===== config.mk =====
export PLATFORM = ihp-sg13g2
export DESIGN_NAME = id_ex_stage
export DESIGN_NICKNAME = d
export VERILOG_FILES = /design/src/rtl/id_ex_stage.sv
export SDC_FILE = /design/constraint.sdc
export NUM_CORES = 1
export LEC_CHECK = 0
export BUFFER_PORTS_ARGS = -buffer_cell sg13g2_buf_2
export CORE_MARGIN = 20
export CORE_UTILIZATION = 55
export CTS_CLUSTER_DIAMETER = 80
export CTS_CLUSTER_SIZE = 5
export DETAILED_ROUTE_END_ITERATION = 8
export PLACE_DENSITY = 0.88
export SETUP_SLACK_MARGIN = 0.4
export SLEW_MARGIN = 20
export SYNTH_ARGS = -nofsm -noshare
export SYNTH_HDL_FRONTEND = slang
export SYNTH_SLANG_ARGS = --single-unit

===== constraint.sdc =====
create_clock -name clk -period 2.88 [get_ports clk]
set_clock_uncertainty 0.05 [all_clocks]
set_input_delay 0.576 -clock clk [delete_from_list [all_inputs] [get_ports clk]]
set_output_delay 0.576 -clock clk [all_outputs]
set_load 0.02 [all_outputs]

===== src/rtl/id_ex_stage.sv =====
// ---------------------------------------------------------------------------
// id_ex_stage
//   ID/EX pipeline register. It captures the decoded operands and control
//   bits of one instruction per clock and presents ALUCtl, A and B to the
//   ALU. It also resolves data hazards:
//     - forwards EX/MEM and MEM/WB results onto the stored rs / rt operands
//     - raises load_use and loads a bubble when the instruction in ID needs
//       the destination of a load that is currently in EX
//
// Ports
//   clk, rst_n          clock (rising edge), async active-low reset
//   hold                freeze every stored field (downstream stall)
//   flush               load a bubble (taken branch / jump)
//   id_*                decoded instruction from the ID stage
//   exmem_*, memwb_*    forwarding sources (write enable, index, value)
//   ex_*                stored instruction with forwarding applied
//   load_use            hazard flag back to IF/ID (freeze PC and IF/ID)
//
// Stall protocol: this stage has no valid/ready pair. id_valid marks a real
// instruction in ID. While load_use is high the upstream stages must hold
// their contents, and this stage absorbs the cycle by loading a bubble.
// While hold is high nothing here changes; load_use is still reported so
// IF/ID keeps stalling, but no bubble is inserted.
// ---------------------------------------------------------------------------
module id_ex_stage #(
  parameter int DW = 32,
  parameter int RW = 5
) (
  input  logic          clk,
  input  logic          rst_n,
  input  logic          hold,
  input  logic          flush,
  input  logic          id_valid,
  input  logic [1:0]    id_alu_ctl,
  input  logic [DW-1:0] id_rs_data,
  input  logic [DW-1:0] id_rt_data,
  input  logic [DW-1:0] id_imm,
  input  logic          id_alu_src,
  input  logic [RW-1:0] id_rs,
  input  logic [RW-1:0] id_rt,
  input  logic [RW-1:0] id_rd,
  input  logic          id_reg_write,
  input  logic          id_mem_read,
  input  logic          id_mem_write,
  input  logic          id_mem_to_reg,
  input  logic          exmem_reg_write,
  input  logic [RW-1:0] exmem_rd,
  input  logic [DW-1:0] exmem_result,
  input  logic          memwb_reg_write,
  input  logic [RW-1:0] memwb_rd,
  input  logic [DW-1:0] memwb_result,
  output logic          ex_valid,
  output logic [1:0]    ex_alu_ctl,
  output logic [DW-1:0] ex_a,
  output logic [DW-1:0] ex_b,
  output logic [DW-1:0] ex_store_data,
  output logic [RW-1:0] ex_rd,
  output logic          ex_reg_write,
  output logic          ex_mem_read,
  output logic          ex_mem_write,
  output logic          ex_mem_to_reg,
  output logic          load_use
);

  // Stage occupancy. The state is visible on ex_valid.
  typedef enum logic {
    S_BUBBLE = 1'b0,
    S_INSTR  = 1'b1
  } state_e;

  state_e        state_q, state_d;
  logic [1:0]    alu_ctl_q, alu_ctl_d;
  logic [DW-1:0] rs_data_q, rs_data_d;
  logic [DW-1:0] rt_data_q, rt_data_d;
  logic [DW-1:0] imm_q, imm_d;
  logic          alu_src_q, alu_src_d;
  logic [RW-1:0] rs_q, rs_d;
  logic [RW-1:0] rt_q, rt_d;
  logic [RW-1:0] rd_q, rd_d;
  logic          reg_write_q, reg_write_d;
  logic          mem_read_q, mem_read_d;
  logic          mem_write_q, mem_write_d;
  logic          mem_to_reg_q, mem_to_reg_d;

  logic [DW-1:0] rs_fwd, rt_fwd;

  // EX/MEM is the younger result, so it wins over MEM/WB. Register 0 is
  // hard-wired and never forwarded.
  function automatic logic [DW-1:0] forward(
    input logic [RW-1:0] idx,
    input logic [DW-1:0] raw,
    input logic          em_we,
    input logic [RW-1:0] em_rd,
    input logic [DW-1:0] em_val,
    input logic          mw_we,
    input logic [RW-1:0] mw_rd,
    input logic [DW-1:0] mw_val
  );
    logic [DW-1:0] r;
    r = raw;
    if (em_we && (em_rd != '0) && (em_rd == idx)) begin
      r = em_val;
    end else if (mw_we && (mw_rd != '0) && (mw_rd == idx)) begin
      r = mw_val;
    end
    return r;
  endfunction

  // A load in EX produces its data too late to forward to the next
  // instruction; a dependent instruction in ID must wait one cycle.
  always_comb begin
    load_use = (state_q == S_INSTR) && mem_read_q && id_valid &&
               (rd_q != '0) && ((rd_q == id_rs) || (rd_q == id_rt));
  end

  // Next-state / next-field logic. Default is to keep everything (hold).
  always_comb begin
    state_d      = state_q;
    alu_ctl_d    = alu_ctl_q;
    rs_data_d    = rs_data_q;
    rt_data_d    = rt_data_q;
    imm_d        = imm_q;
    alu_src_d    = alu_src_q;
    rs_d         = rs_q;
    rt_d         = rt_q;
    rd_d         = rd_q;
    reg_write_d  = reg_write_q;
    mem_read_d   = mem_read_q;
    mem_write_d  = mem_write_q;
    mem_to_reg_d = mem_to_reg_q;

    if (flush || (!hold && (load_use || !id_valid))) begin
      // Bubble: control cleared so the slot has no side effects; data
      // fields are zeroed for determinism.
      state_d      = S_BUBBLE;
      alu_ctl_d    = '0;
      rs_data_d    = '0;
      rt_data_d    = '0;
      imm_d        = '0;
      alu_src_d    = 1'b0;
      rs_d         = '0;
      rt_d         = '0;
      rd_d         = '0;
      reg_write_d  = 1'b0;
      mem_read_d   = 1'b0;
      mem_write_d  = 1'b0;
      mem_to_reg_d = 1'b0;
    end else if (!hold) begin
      state_d      = S_INSTR;
      alu_ctl_d    = id_alu_ctl;
      rs_data_d    = id_rs_data;
      rt_data_d    = id_rt_data;
      imm_d        = id_imm;
      alu_src_d    = id_alu_src;
      rs_d         = id_rs;
      rt_d         = id_rt;
      rd_d         = id_rd;
      reg_write_d  = id_reg_write;
      mem_read_d   = id_mem_read;
      mem_write_d  = id_mem_write;
      mem_to_reg_d = id_mem_to_reg;
    end
  end

  always_ff @(posedge clk or negedge rst_n) begin
    if (!rst_n) begin
      state_q      <= S_BUBBLE;
      alu_ctl_q    <= '0;
      rs_data_q    <= '0;
      rt_data_q    <= '0;
      imm_q        <= '0;
      alu_src_q    <= 1'b0;
      rs_q         <= '0;
      rt_q         <= '0;
      rd_q         <= '0;
      reg_write_q  <= 1'b0;
      mem_read_q   <= 1'b0;
      mem_write_q  <= 1'b0;
      mem_to_reg_q <= 1'b0;
    end else begin
      state_q      <= state_d;
      alu_ctl_q    <= alu_ctl_d;
      rs_data_q    <= rs_data_d;
      rt_data_q    <= rt_data_d;
      imm_q        <= imm_d;
      alu_src_q    <= alu_src_d;
      rs_q         <= rs_d;
      rt_q         <= rt_d;
      rd_q         <= rd_d;
      reg_write_q  <= reg_write_d;
      mem_read_q   <= mem_read_d;
      mem_write_q  <= mem_write_d;
      mem_to_reg_q <= mem_to_reg_d;
    end
  end

  always_comb begin
    rs_fwd = forward(rs_q, rs_data_q, exmem_reg_write, exmem_rd, exmem_result,
                     memwb_reg_write, memwb_rd, memwb_result);
    rt_fwd = forward(rt_q, rt_data_q, exmem_reg_write, exmem_rd, exmem_result,
                     memwb_reg_write, memwb_rd, memwb_result);
  end

  // Shift amounts are taken from ex_b by the ALU; no masking here.
  assign ex_valid      = (state_q == S_INSTR);
  assign ex_alu_ctl    = alu_ctl_q;
  assign ex_a          = rs_fwd;
  assign ex_b          = alu_src_q ? imm_q : rt_fwd;
  assign ex_store_data = rt_fwd;
  assign ex_rd         = rd_q;
  assign ex_reg_write  = reg_write_q;
  assign ex_mem_read   = mem_read_q;
  assign ex_mem_write  = mem_write_q;
  assign ex_mem_to_reg = mem_to_reg_q;

endmodule


# After elaboration in Yosys (flattened, before gate mapping)
# Index checks and enable logic that the tools add are counted.
[word_totals]
input_bits = 199
regBits = 119
[op_classes]
n_eq_ne = 7
n_reduce_logical = 19
n_mux = 31
[ops]
columns = ["op", "count"]
rows = [
  ["two-way mux 32 bit", 11],
  ["== test 5 bit", 6],
  ["two-way mux 5 bit", 6],
  ["nonzero test 5 bit", 3],
  ["two-way mux 1 bit", 12],
  ["logical AND 1 bit", 11],
  ["two-way mux 2 bit", 2],
  ["logical OR 1 bit", 3],
  ["logical NOT 1 bit", 2],
  ["!= test 2 x 1 -> 1 bit (second input constant)", 1],
]

# Longest topological paths before layout
# Gate-level depths: netlist of run 1.
[logic_depth]
ltp_word = 8
ltp_mapped = 9
ltp_nobuf = 5

# Least setup slack after synthesis of run 1
# OpenSTA, ideal clock, no wires.
[synth_timing]
path_kind = "input port to output port"
start = "in exmem_rd[2]"
end = "out ex_b[13]"
stages = 7
n_path_buf = 2
setup_slack_ps = 718
t_arrival_ps = 1536
path_cell_list = "nor4_1 -> a221oi_1 -> buf_1 -> and2_1 -> buf_4 -> a22oi_1 -> mux2_1"
[synth_via]
elab_chain_len = 5
elab_cells_between_ends = 6
[synth_rtl]
columns = ["element", "line_no", "source"]
rows = [
  ["start, declared", "47", "input logic [RW-1:0] exmem_rd,"],
  ["nonzero test 5 bit", "101", "if (em_we && (em_rd != '0) && (em_rd == idx)) begin"],
  ["logical AND 1 bit", "101", ""],
  ["logical AND 1 bit *", "101", ""],
  ["two-way mux 32 bit *", "101", ""],
  ["net ex_store_data[13]", "56", "output logic [DW-1:0] ex_store_data,"],
  ["two-way mux 32 bit *", "208", "assign ex_b = alu_src_q ? imm_q : rt_fwd;"],
  ["end, declared", "55", "output logic [DW-1:0] ex_b,"],
]
# The timed path passes the listed nets; every way through them passes the cells marked *.

# Worst setup path in the final report of run 1
[layout_timing]
start = "in memwb_rd[2]"
end = "out ex_b[13]"
[layout_via]
elab_chain_len = 6
elab_cells_between_ends = 7
[layout_rtl]
columns = ["element", "line_no", "source"]
rows = [
  ["start, declared", "50", "input logic [RW-1:0] memwb_rd,"],
  ["nonzero test 5 bit", "103", "end else if (mw_we && (mw_rd != '0) && (mw_rd == idx)) begin"],
  ["logical AND 1 bit", "103", ""],
  ["logical AND 1 bit *", "103", ""],
  ["two-way mux 32 bit *", "103", ""],
  ["two-way mux 32 bit *", "101", ""],
  ["two-way mux 32 bit *", "208", ""],
]
# Mark *: on every way between the ends. The rest lies on a longest branch, timed or not.

==> run metrics, run 1 <==
n_taps 0; Antenna Cells 0; Crit Path Max Fanout 6; Seq/Total Area, Yosys 0.442; CP endpoint kind output port; Slew HR 0.770; CTS tree done; via count just over 8,000; Layout Area Growth over Synthesis 37.2%; Pins Over Slew Limit 0; first-pass GRT wire length between 50 and 60 mm; power density over cell area 285 nW/um2; row count 40; initial core utilization 0.565; DRC 0; layout cell share with drive strength beyond 1 0.307; Metal3 usage 0.202; fin crit share 0.878; GRT overflow 0; CP max-delay cell a22oi_1; Clock Latency Late Sink roughly 360 ps; ANT nets after route 0; half-perimeter wire length after placement 31.3 mm; Pleak 490 nW; grt peak-use layer Metal2; pin count of the biggest net entering global routing 17; Data required, critical path approximately 2300 ps; CTS sink count 119; Metal2 Use GR 0.349; Post-synth top flop dfrbpq_1; vias in the first global route about 8,000; fmax slightly below 0.4 GHz; Tot GR Track Use 0.135; Total Power 0.00516 W; Slew @ Worst Pin 577 ps; top post-synthesis cells by area dfrbpq_1, o21ai_1, mux2_1; Setup WS pre-CTS 210 ps; Synth top area share 0.442; I/O pins slightly above 300; Clock Tree Buf Depth 3; initial antenna violation count 0; total negative setup slack 0 ps; GPL Wtd Cong 0.637; number of buffers added on ports between 300 and 400; Synthesis Warnings 1; CTS Buf Count 49; Root Driver buf_8; crit-path leading delay family compound AO/OA/AOI/OAI gates; max-fanout violation count 1; final hold vios 0; leading registers by flop count imm_q x32, rs_data_q x32, rt_data_q x32; grt Metal4 use 0.00721; final worst path period need 2530 ps; worst path cell trace buf_2, nor4_2, a221oi_1, buf_1, buf_1, a21o_1, a22oi_1, mux2_1, buf_2; failing checks fanout limit; Reg clk slew, reported paths 20 ps; htree depth 5; FF+latch count, synth 119; Die Y 195 um; Data arrival, critical path 1900 ps; die width 195 um; Cells after Synth 903; die area 38,000 um2; critical path class in -> out; # nets final 1,524; VDD IR max ~17 mV; count of cell types in the netlist 28; CP bufs+invs 4; hold slack 234 ps; leading area contributor after synthesis dfrbpq_1; outcome complete, but fails checks; Vias/cell 6.24; Hold Crit Class reg -> reg; routed len/inst 30.4 um; routed wire length 40.5 mm; 1st-pass router iterations 5; CP peak stage delay 210 ps; Max Cap Violations 0; core box area 23,400 um2; Syn Area/Cell 14.6 um2; Post-Syn Nets 1,102; # setup viols final 0; post-synthesis cell area 13,200 um2; final worst slack 352 ps; DR iter-0 viols 722; CP startpoint kind input pin; RSZ-0062 raised after global routing yes
-- synth_stat cells, types with 7 or more instances --
master / count
a22oi_1: 7
a21oi_1: 29
mux2_1: 67
buf_2: 24
nand2_1: 158
and3_1: 29
o21ai_1: 177
xor2_1: 22
dfrbpq_1: 119
xnor2_1: 8
buf_4: 9
buf_1: 34
nor4_1: 8
a221oi_1: 31
inv_1: 158
-- worst reg2reg max path: stages, from the launching register on --
cell	delay (ps)
dfrbpq_1	230
xor2_1	130
nor3_1	110
a22oi_1	150
o21ai_1	500
buf_8	220
buf_2	140
buf_1	180
o21ai_1	100
-- layer usage --
| layer | vias to the layer above | wire length [um] | share of wire |
|---|---|---|---|
| Metal5 | - | 8 | 0.00020 |
| Metal2 | 3882 | 20400 | 0.50 |
| Metal3 | 492 | 16900 | 0.42 |
| Metal4 | 2 | 3160 | 0.078 |
| Metal1 | 3931 | - | - |
-- area by class of cell --
type / count / area [um2]
Multi-Input combinational cell: 558 / 5930
Sequential cell: 119 / 5830
Fill cell: 947 / 5260
Timing Repair Buffer: 439 / 3940
Clock buffer: 49 / 1500
Inverter: 158 / 860
Clock inverter: 9 / 49.0
-- final timing paths --
check / start / endpoint / slack [ps] / depth (start not counted)
setup / recovery: memwb_rd[2] / ex_b[13] / 350 / 9
hold / removal: rs_data_q[24]$_DFFE_PN0P_ / rs_data_q[24]$_DFFE_PN0P_ / 230 / 2
setup reg to reg: ex_rd[4]$_DFFE_PN0P_ / ex_rd[3]$_DFFE_PN0P_ / 950 / 8
hold reg to reg: rs_data_q[24]$_DFFE_PN0P_ / rs_data_q[24]$_DFFE_PN0P_ / 230 / 2
max in group asynchronous: rst_n / rt_data_q[21]$_DFFE_PN0P_ / 1640 / 4
min in group asynchronous: rst_n / rt_data_q[11]$_DFFE_PN0P_ / 430 / 1
-- repair_timing --
action,in CTS,in global routing
gates resized for setup,14,29
hold buffers,0,0
setup buffers,6,12
pin swaps,4,23
endpoints found under the setup margin,85,85
-- cell usage in the layout (no fill, tap or decap), drive strengths merged --
master,synthesis,routed
inv,158,167
a221oi,31,31
mux2,67,67
nor4,10,10
nand3,1,1
and2,2,2
nand4,2,2
xor2,22,22
xnor2,8,8
nor2b,1,1
nor3,3,3
nand2,159,159
a21oi,29,29
or2,2,2
and4,1,1
nor2,3,3
a21o,3,3
dfrbpq,119,119
and3,29,29
a22oi,7,7
buf,68,488
nand2b,1,1
o21ai,177,177
-- kinds of logic after synthesis --
group                     Yosys count  share of synthesized area
AOI/OAI and AO/OA                 247                      0.184
xor gates and xnor gates           30                     0.0330
buffers and inverters             226                      0.112
DFF                               119                      0.442
muxes                              67                     0.0921
and+or+nand+nor                   214                      0.137
-- report_power, final --
part	total, W	internal, W	switching [W]
sequential	0.00234	0.00232	0.0000281
clock	0.00231	0.00165	0.000659
combinational	0.000510	0.000220	0.000290
-- per-stage QoR --
stage / utilization / instance area [um2] / std cells
2_1_floorplan: - / 13200 / 903
3_3_place_gp: 0.695 / 16200 / 1256
3_5_place_dp: 0.695 / 16200 / 1256
4_1_cts: 0.766 / 17900 / 1320
5_1_grt: 0.775 / 18100 / 1332
6_report: 0.775 / 18100 / 1332
(Power assumes the default switching activity.)
==> inputs of run 2 (changes only) <==
==> constraint.sdc (replaced) <==
create_clock -name clk -period 2.88 [get_ports clk]
set_clock_uncertainty 0.05 [all_clocks]
set_input_delay 0 -clock clk [delete_from_list [all_inputs] [get_ports clk]]
set_output_delay 0 -clock clk [all_outputs]
set_load 0.02 [all_outputs]
==> run metrics, run 2 (same netlist as run 1, synthesis figures left out) <==
outcome complete, but fails checks; failing checks fanout limit; core box area 23,400 um2; power density over cell area 269 nW/um2; post-CTS setup buffers 0; fin cells 1,434; CP startpoint kind register; switching power ~0.0011 W; Layout Area Growth over Synthesis 50.1%; GPL Wtd Cong roughly 0.63; design area 19,800 um2; Clock Tree Buf Depth 3; CTS Buf Count just under 50; layout cell share with drive strength beyond 1 0.258; power share of the clock group 0.441; half-perimeter wire length after placement 31.8 mm; DR iter-0 viols 1,071; WL Metal3 18.6 mm; Metal2 WL 24.3 mm; CTS tree done; switching part of the total 0.199; commonest cells after routing, fill and taps aside buf_2, o21ai_1, inv_1, nand2_1, dlygate4sd3_1; initial antenna violation count 0; VDD IR max 14.8 mV; WL Metal4 between 6 and 7 mm; I/O pins roughly 310; combinational share of power 0.119; first-pass GRT wire length 72.2 mm; Vias/cell 6.61; Die Y approximately 190 um; 1st-pass router iterations 8; Crit Path Max Fanout 8; Slew HR 0.801; Internal Power about 0.0043 W; CP endpoint kind output port; Area after DPL 16,200 um2; n_taps 0; Cells after DPL 1,251; critical path class reg -> out; Flop pwr share 0.440; GRT overflow 0; vias in the first global route 8,909; total negative setup slack 0 ps; fin crit share 0.803; die area around 38,000 um2; Root Driver buf_8; initial core utilization 0.565; Pleak 443 nW; pin count of the biggest net entering global routing 17; Data arrival, critical path 2260 ps; die width about 190 um; routed wire length about 50 mm; Max Cap Violations 0; Pins Over Slew Limit 0; final worst path period need 2310 ps; leading registers by flop count imm_q x32, rs_data_q x32, rt_data_q x32; Clock Latency Late Sink approximately 370 ps; CTS sink count 119; fmax approximately 0.43 GHz; Tot GR Track Use 0.170; # setup viols final 0; hold slack 77.5 ps; # nets final 1,626; row count 40; Reg clk slew, reported paths ~20 ps; via count 9,485; Antenna Cells 0; RSZ-0062 raised after global routing no; Slew @ Worst Pin 499 ps; number of buffers added on ports 307; uppermost routed layer Metal5; ANT nets after route 0; Hold Crit Class in -> reg; final hold vios 0; Data required, critical path 2830 ps; routed len/inst 34.7 um; Worst R2R Setup Slack 700 ps; DRC 0; max-fanout violation count 1; most common cell after layout, fill and taps aside buf_2; htree depth 5
[run 2: changes by cell type in the layout (fill, tap and decap cells not counted), moves of 2 or more]
cell and change:
and2_1 +2, nor4_2 -3, dlygate4sd3_1 +125, buf_2 -17
nor4_1 +3, buf_4 -15, and2_2 -2, buf_1 +9
[run 2: worst max-delay path: stages, from the launching register on]
cell and delay (ps):
dfrbpq_1 210, or2_1 120, a221oi_1 290, and2_1 240, buf_1 200, buf_1 210
buf_1 210, a221oi_1 110, o21ai_1 160, buf_2 140
[run 2: timing repair]
item,4_1_cts,5_1_grt
hold endpoints to repair,120,0
gates resized for setup,0,0
hold buffers,125,0
[run 2: area by class of cell]
cell class                      count  area (um2)
Clock buffer                       49        1500
Sequential cell                   119        5830
Timing Repair Buffer              541        5670
Multi-Input combinational cell    558        5890
Clock inverter                      9        49.0
Fill cell                         725        3570
Inverter                          158         860
[run 2: final timing paths]
kind / startpoint / end / cells after the start
worst min register to register: imm_q[20]$_DFFE_PN0P_ / imm_q[20]$_DFFE_PN0P_ / 2
worst max-delay path: rt_q[2]$_DFFE_PN0P_ / ex_b[18] / 9
worst max register to register: ex_rd[2]$_DFFE_PN0P_ / rt_data_q[9]$_DFFE_PN0P_ / 8
min in group asynchronous: rst_n / rs_q[4]$_DFFE_PN0P_ / 2
worst min-delay path: flush / ex_mem_write$_DFFE_PN0P_ / 5
max in group asynchronous: rst_n / imm_q[9]$_DFFE_PN0P_ / 6
[run 2: power groups by stage]
stage	Sequential [W]	Combinational, W	Clock, W
2_1_floorplan	0.00235	0.000233	0
3_3_place_gp	0.00236	0.000479	0
3_5_place_dp	0.00236	0.000488	0
4_1_cts	0.00234	0.000599	0.00231
5_1_grt	0.00235	0.000671	0.00243
6_report	0.00235	0.000634	0.00235
[run 2: metrics by stage]
step                      total power [W]  utilization  setup slack (ps)
after floorplan                   0.00259            -              1660
after global placement            0.00283        0.694              1130
after detailed placement          0.00285        0.694              1070
after CTS                         0.00525        0.847               644
after global routing              0.00545        0.847               418
final                             0.00533        0.847               568
[run 2: routing by layer]
layer   GRT usage  up-vias
Metal1          -     4132
Metal2      0.461     4456
Metal3      0.222      880
Metal4     0.0295       17
Metal5          0        -
==> inputs of run 3 (changes only) <==
Settings changed: ABC_AREA from default to 1, CORE_UTILIZATION 55 to 47, PLACE_DENSITY 0.88 to 0.79.
Clock period 2.88 ns to 2 ns, I/O delays scaled along.
==> run metrics, run 3 <==
I/O pins between 300 and 400; count of cell types in the netlist 22; via count ~10,000; CP endpoint kind output port; htree depth 5; pin count of the biggest net entering global routing 17; 1st-pass router iterations 5; Synth top area share 0.427; fillers slightly above 1,000; Slew @ Worst Pin 413 ps; Post-synth top flop dfrbpq_1; initial antenna violation count 0; routed len/inst 32.8 um; commonest cells after routing, fill and taps aside nand2_1, buf_2, nand3_1, dlygate4sd3_1, dfrbpq_1; Tot GR Track Use 0.141; Vias/cell 6.28; hold slack 122 ps; Synth top cells by count nand2_1, nand3_1, dfrbpq_1; Seq/Total Area, Yosys 0.427; core box area between 20,000 and 30,000 um2; Crit Path Max Fanout 5; Hold Crit Class in -> reg; GRT overflow 0; row count 44; fin crit share 0.911; Slew HR 0.835; routed wire length 53.1 mm; final hold vios 0; Clock Latency Late Sink 370 ps; Syn Area/Cell 13.1 um2; Layout Area Growth over Synthesis 66.6%; Pleak 611 nW; most common cell after layout, fill and taps aside nand2_1; WL Metal4 6.08 mm; WL Metal3 20.9 mm; die area 44,300 um2; vias in the first global route approximately 9,500; # nets final between 1,500 and 2,000; Clock Tree Buf Depth 3; Worst R2R Setup Slack 470 ps; Util after Layout 0.805; first-pass GRT wire length between 70 and 80 mm; DR iter-0 viols 1,049; total negative setup slack 0 ps; CP peak stage delay about 200 ps; Antenna Cells 0; CTS tree done; leading area contributor after synthesis dfrbpq_1; max-fanout violation count 1; Die Y 210 um; hold depth 7; Max Cap Violations 0; CP max-delay cell dfrbpq_1; fmax 0.549 GHz; initial core utilization 0.483; post-synthesis cell area 13,700 um2; Cells after DPL 1,406; top post-synthesis cells by area dfrbpq_1, nand2_1, nand3_1; Synthesis Warnings 1; fin cells 1,617; ANT nets after route 0; die width 210 um; CTS sink count around 120; n_taps 0; DRC 0; # setup viols final 0; layout cell share with drive strength beyond 1 0.352; Pins Over Slew Limit 0; Root Driver buf_8; Cells after Synth 1,039; half-perimeter wire length after placement 34.4 mm; Data required, critical path 1950 ps; R2R Path Start ex_rd[1]$_DFFE_PN0P_; Worst setup startpoint rt_q[3]$_DFFE_PN0P_; VDD IR max 12.5 mV; critical path class reg -> out; GPL Wtd Cong 0.602; final worst path period need 1820 ps; Worst Setup EP ex_b[8]; leading registers by flop count imm_q x32, rs_data_q x32, rt_data_q x32; RSZ-0062 raised after global routing yes; Data arrival, critical path 1770 ps; Reg clk slew, reported paths 20 ps; Metal2 WL 26.1 mm; Worst R2R End rs_data_q[16]$_DFFE_PN0P_; FF+latch count, synth about 120; Register-to-Register Path Depth 10; Total Power 0.00777 W; power density over cell area 342 nW/um2; outcome complete, but fails checks; CTS Buf Count 49; CP startpoint kind register; worst path cell trace xor2_1, nor2_1, nor2b_2, nand2_2, buf_8, buf_16, buf_16, nand2_2, nand3_1, nand3_1, nand2_1, buf_2; number of buffers added on ports 307; failing checks fanout limit; Post-Syn Nets 1,238; top-count cell post-synth nand2_1
-- run 3: worst min-delay path by stage --
stage / startpoint / to
global placement: id_alu_ctl[1] / ex_alu_ctl[1]$_DFFE_PN0P_
floorplan: rst_n / alu_src_q$_DFFE_PN0P_
detailed placement: id_rt_data[26] / rt_data_q[26]$_DFFE_PN0P_
CTS: id_valid / ex_valid$_DFFE_PN0P_
finish: id_valid / imm_q[22]$_DFFE_PN0P_
global route: id_rt_data[11] / rt_data_q[11]$_DFFE_PN0P_
-- run 3: timing repair --
item,4_1_cts,5_1_grt
resized for setup,101,192
hold endpoints to repair,124,0
setup buffers,13,16
pin swaps,9,63
cloned,0,0
hold buffers,124,0
endpoints found under the setup margin,96,98
-- run 3: final cells by class --
cell class	count	area [um2]	share of cell area
clock buffers	49	1500	0.0661
clock inverters	9	49.0	0.00215
inverters	7	56.2	0.00247
multi-input cells	835	7510	0.330
flip-flops and latches	119	5850	0.257
repair buffers	598	7780	0.342
-- run 3: stage by stage --
stage / setup slack, ps / area (um2)
CTS: 297 / 21000
finish: 177 / 22700
global placement: 483 / 16800
floorplan: 860 / 13700
global route: 84.5 / 22700
detailed placement: 455 / 16800
-- run 3: per-layer routing --
layer / track usage / vias up / share of wire
Metal4: 0.0129 / 18 / 0.11
Metal5: 0 / - / 0.0018
Metal2: 0.356 / 4754 / 0.49
Metal3: 0.212 / 790 / 0.39
Metal1: - / 4591 / -
-- run 3: cells by family after synthesis --
kind of cell,count (synthesis),synth area share
AOI/OAI and AO/OA,36,0.0242
xor gates and xnor gates,29,0.0308
and+or+nand+nor,770,0.462
DFF,119,0.427
buffers and inverters,85,0.0561
-- run 3: worst max-delay path: cells and delay by family (launching register included) --
family / cells / cell delay (ps)
buf+inv: 4 / 380
flops: 1 / 200
xor+xnor: 1 / 130
simple gates: 7 / 690
-- run 3: power breakdown --
part | switching (W) | total (W) | internal, W
Combinational | 0.000477 | 0.00103 | 0.000553
Sequential | 0.0000437 | 0.00338 | 0.00334
Clock | 0.000982 | 0.00336 | 0.00238
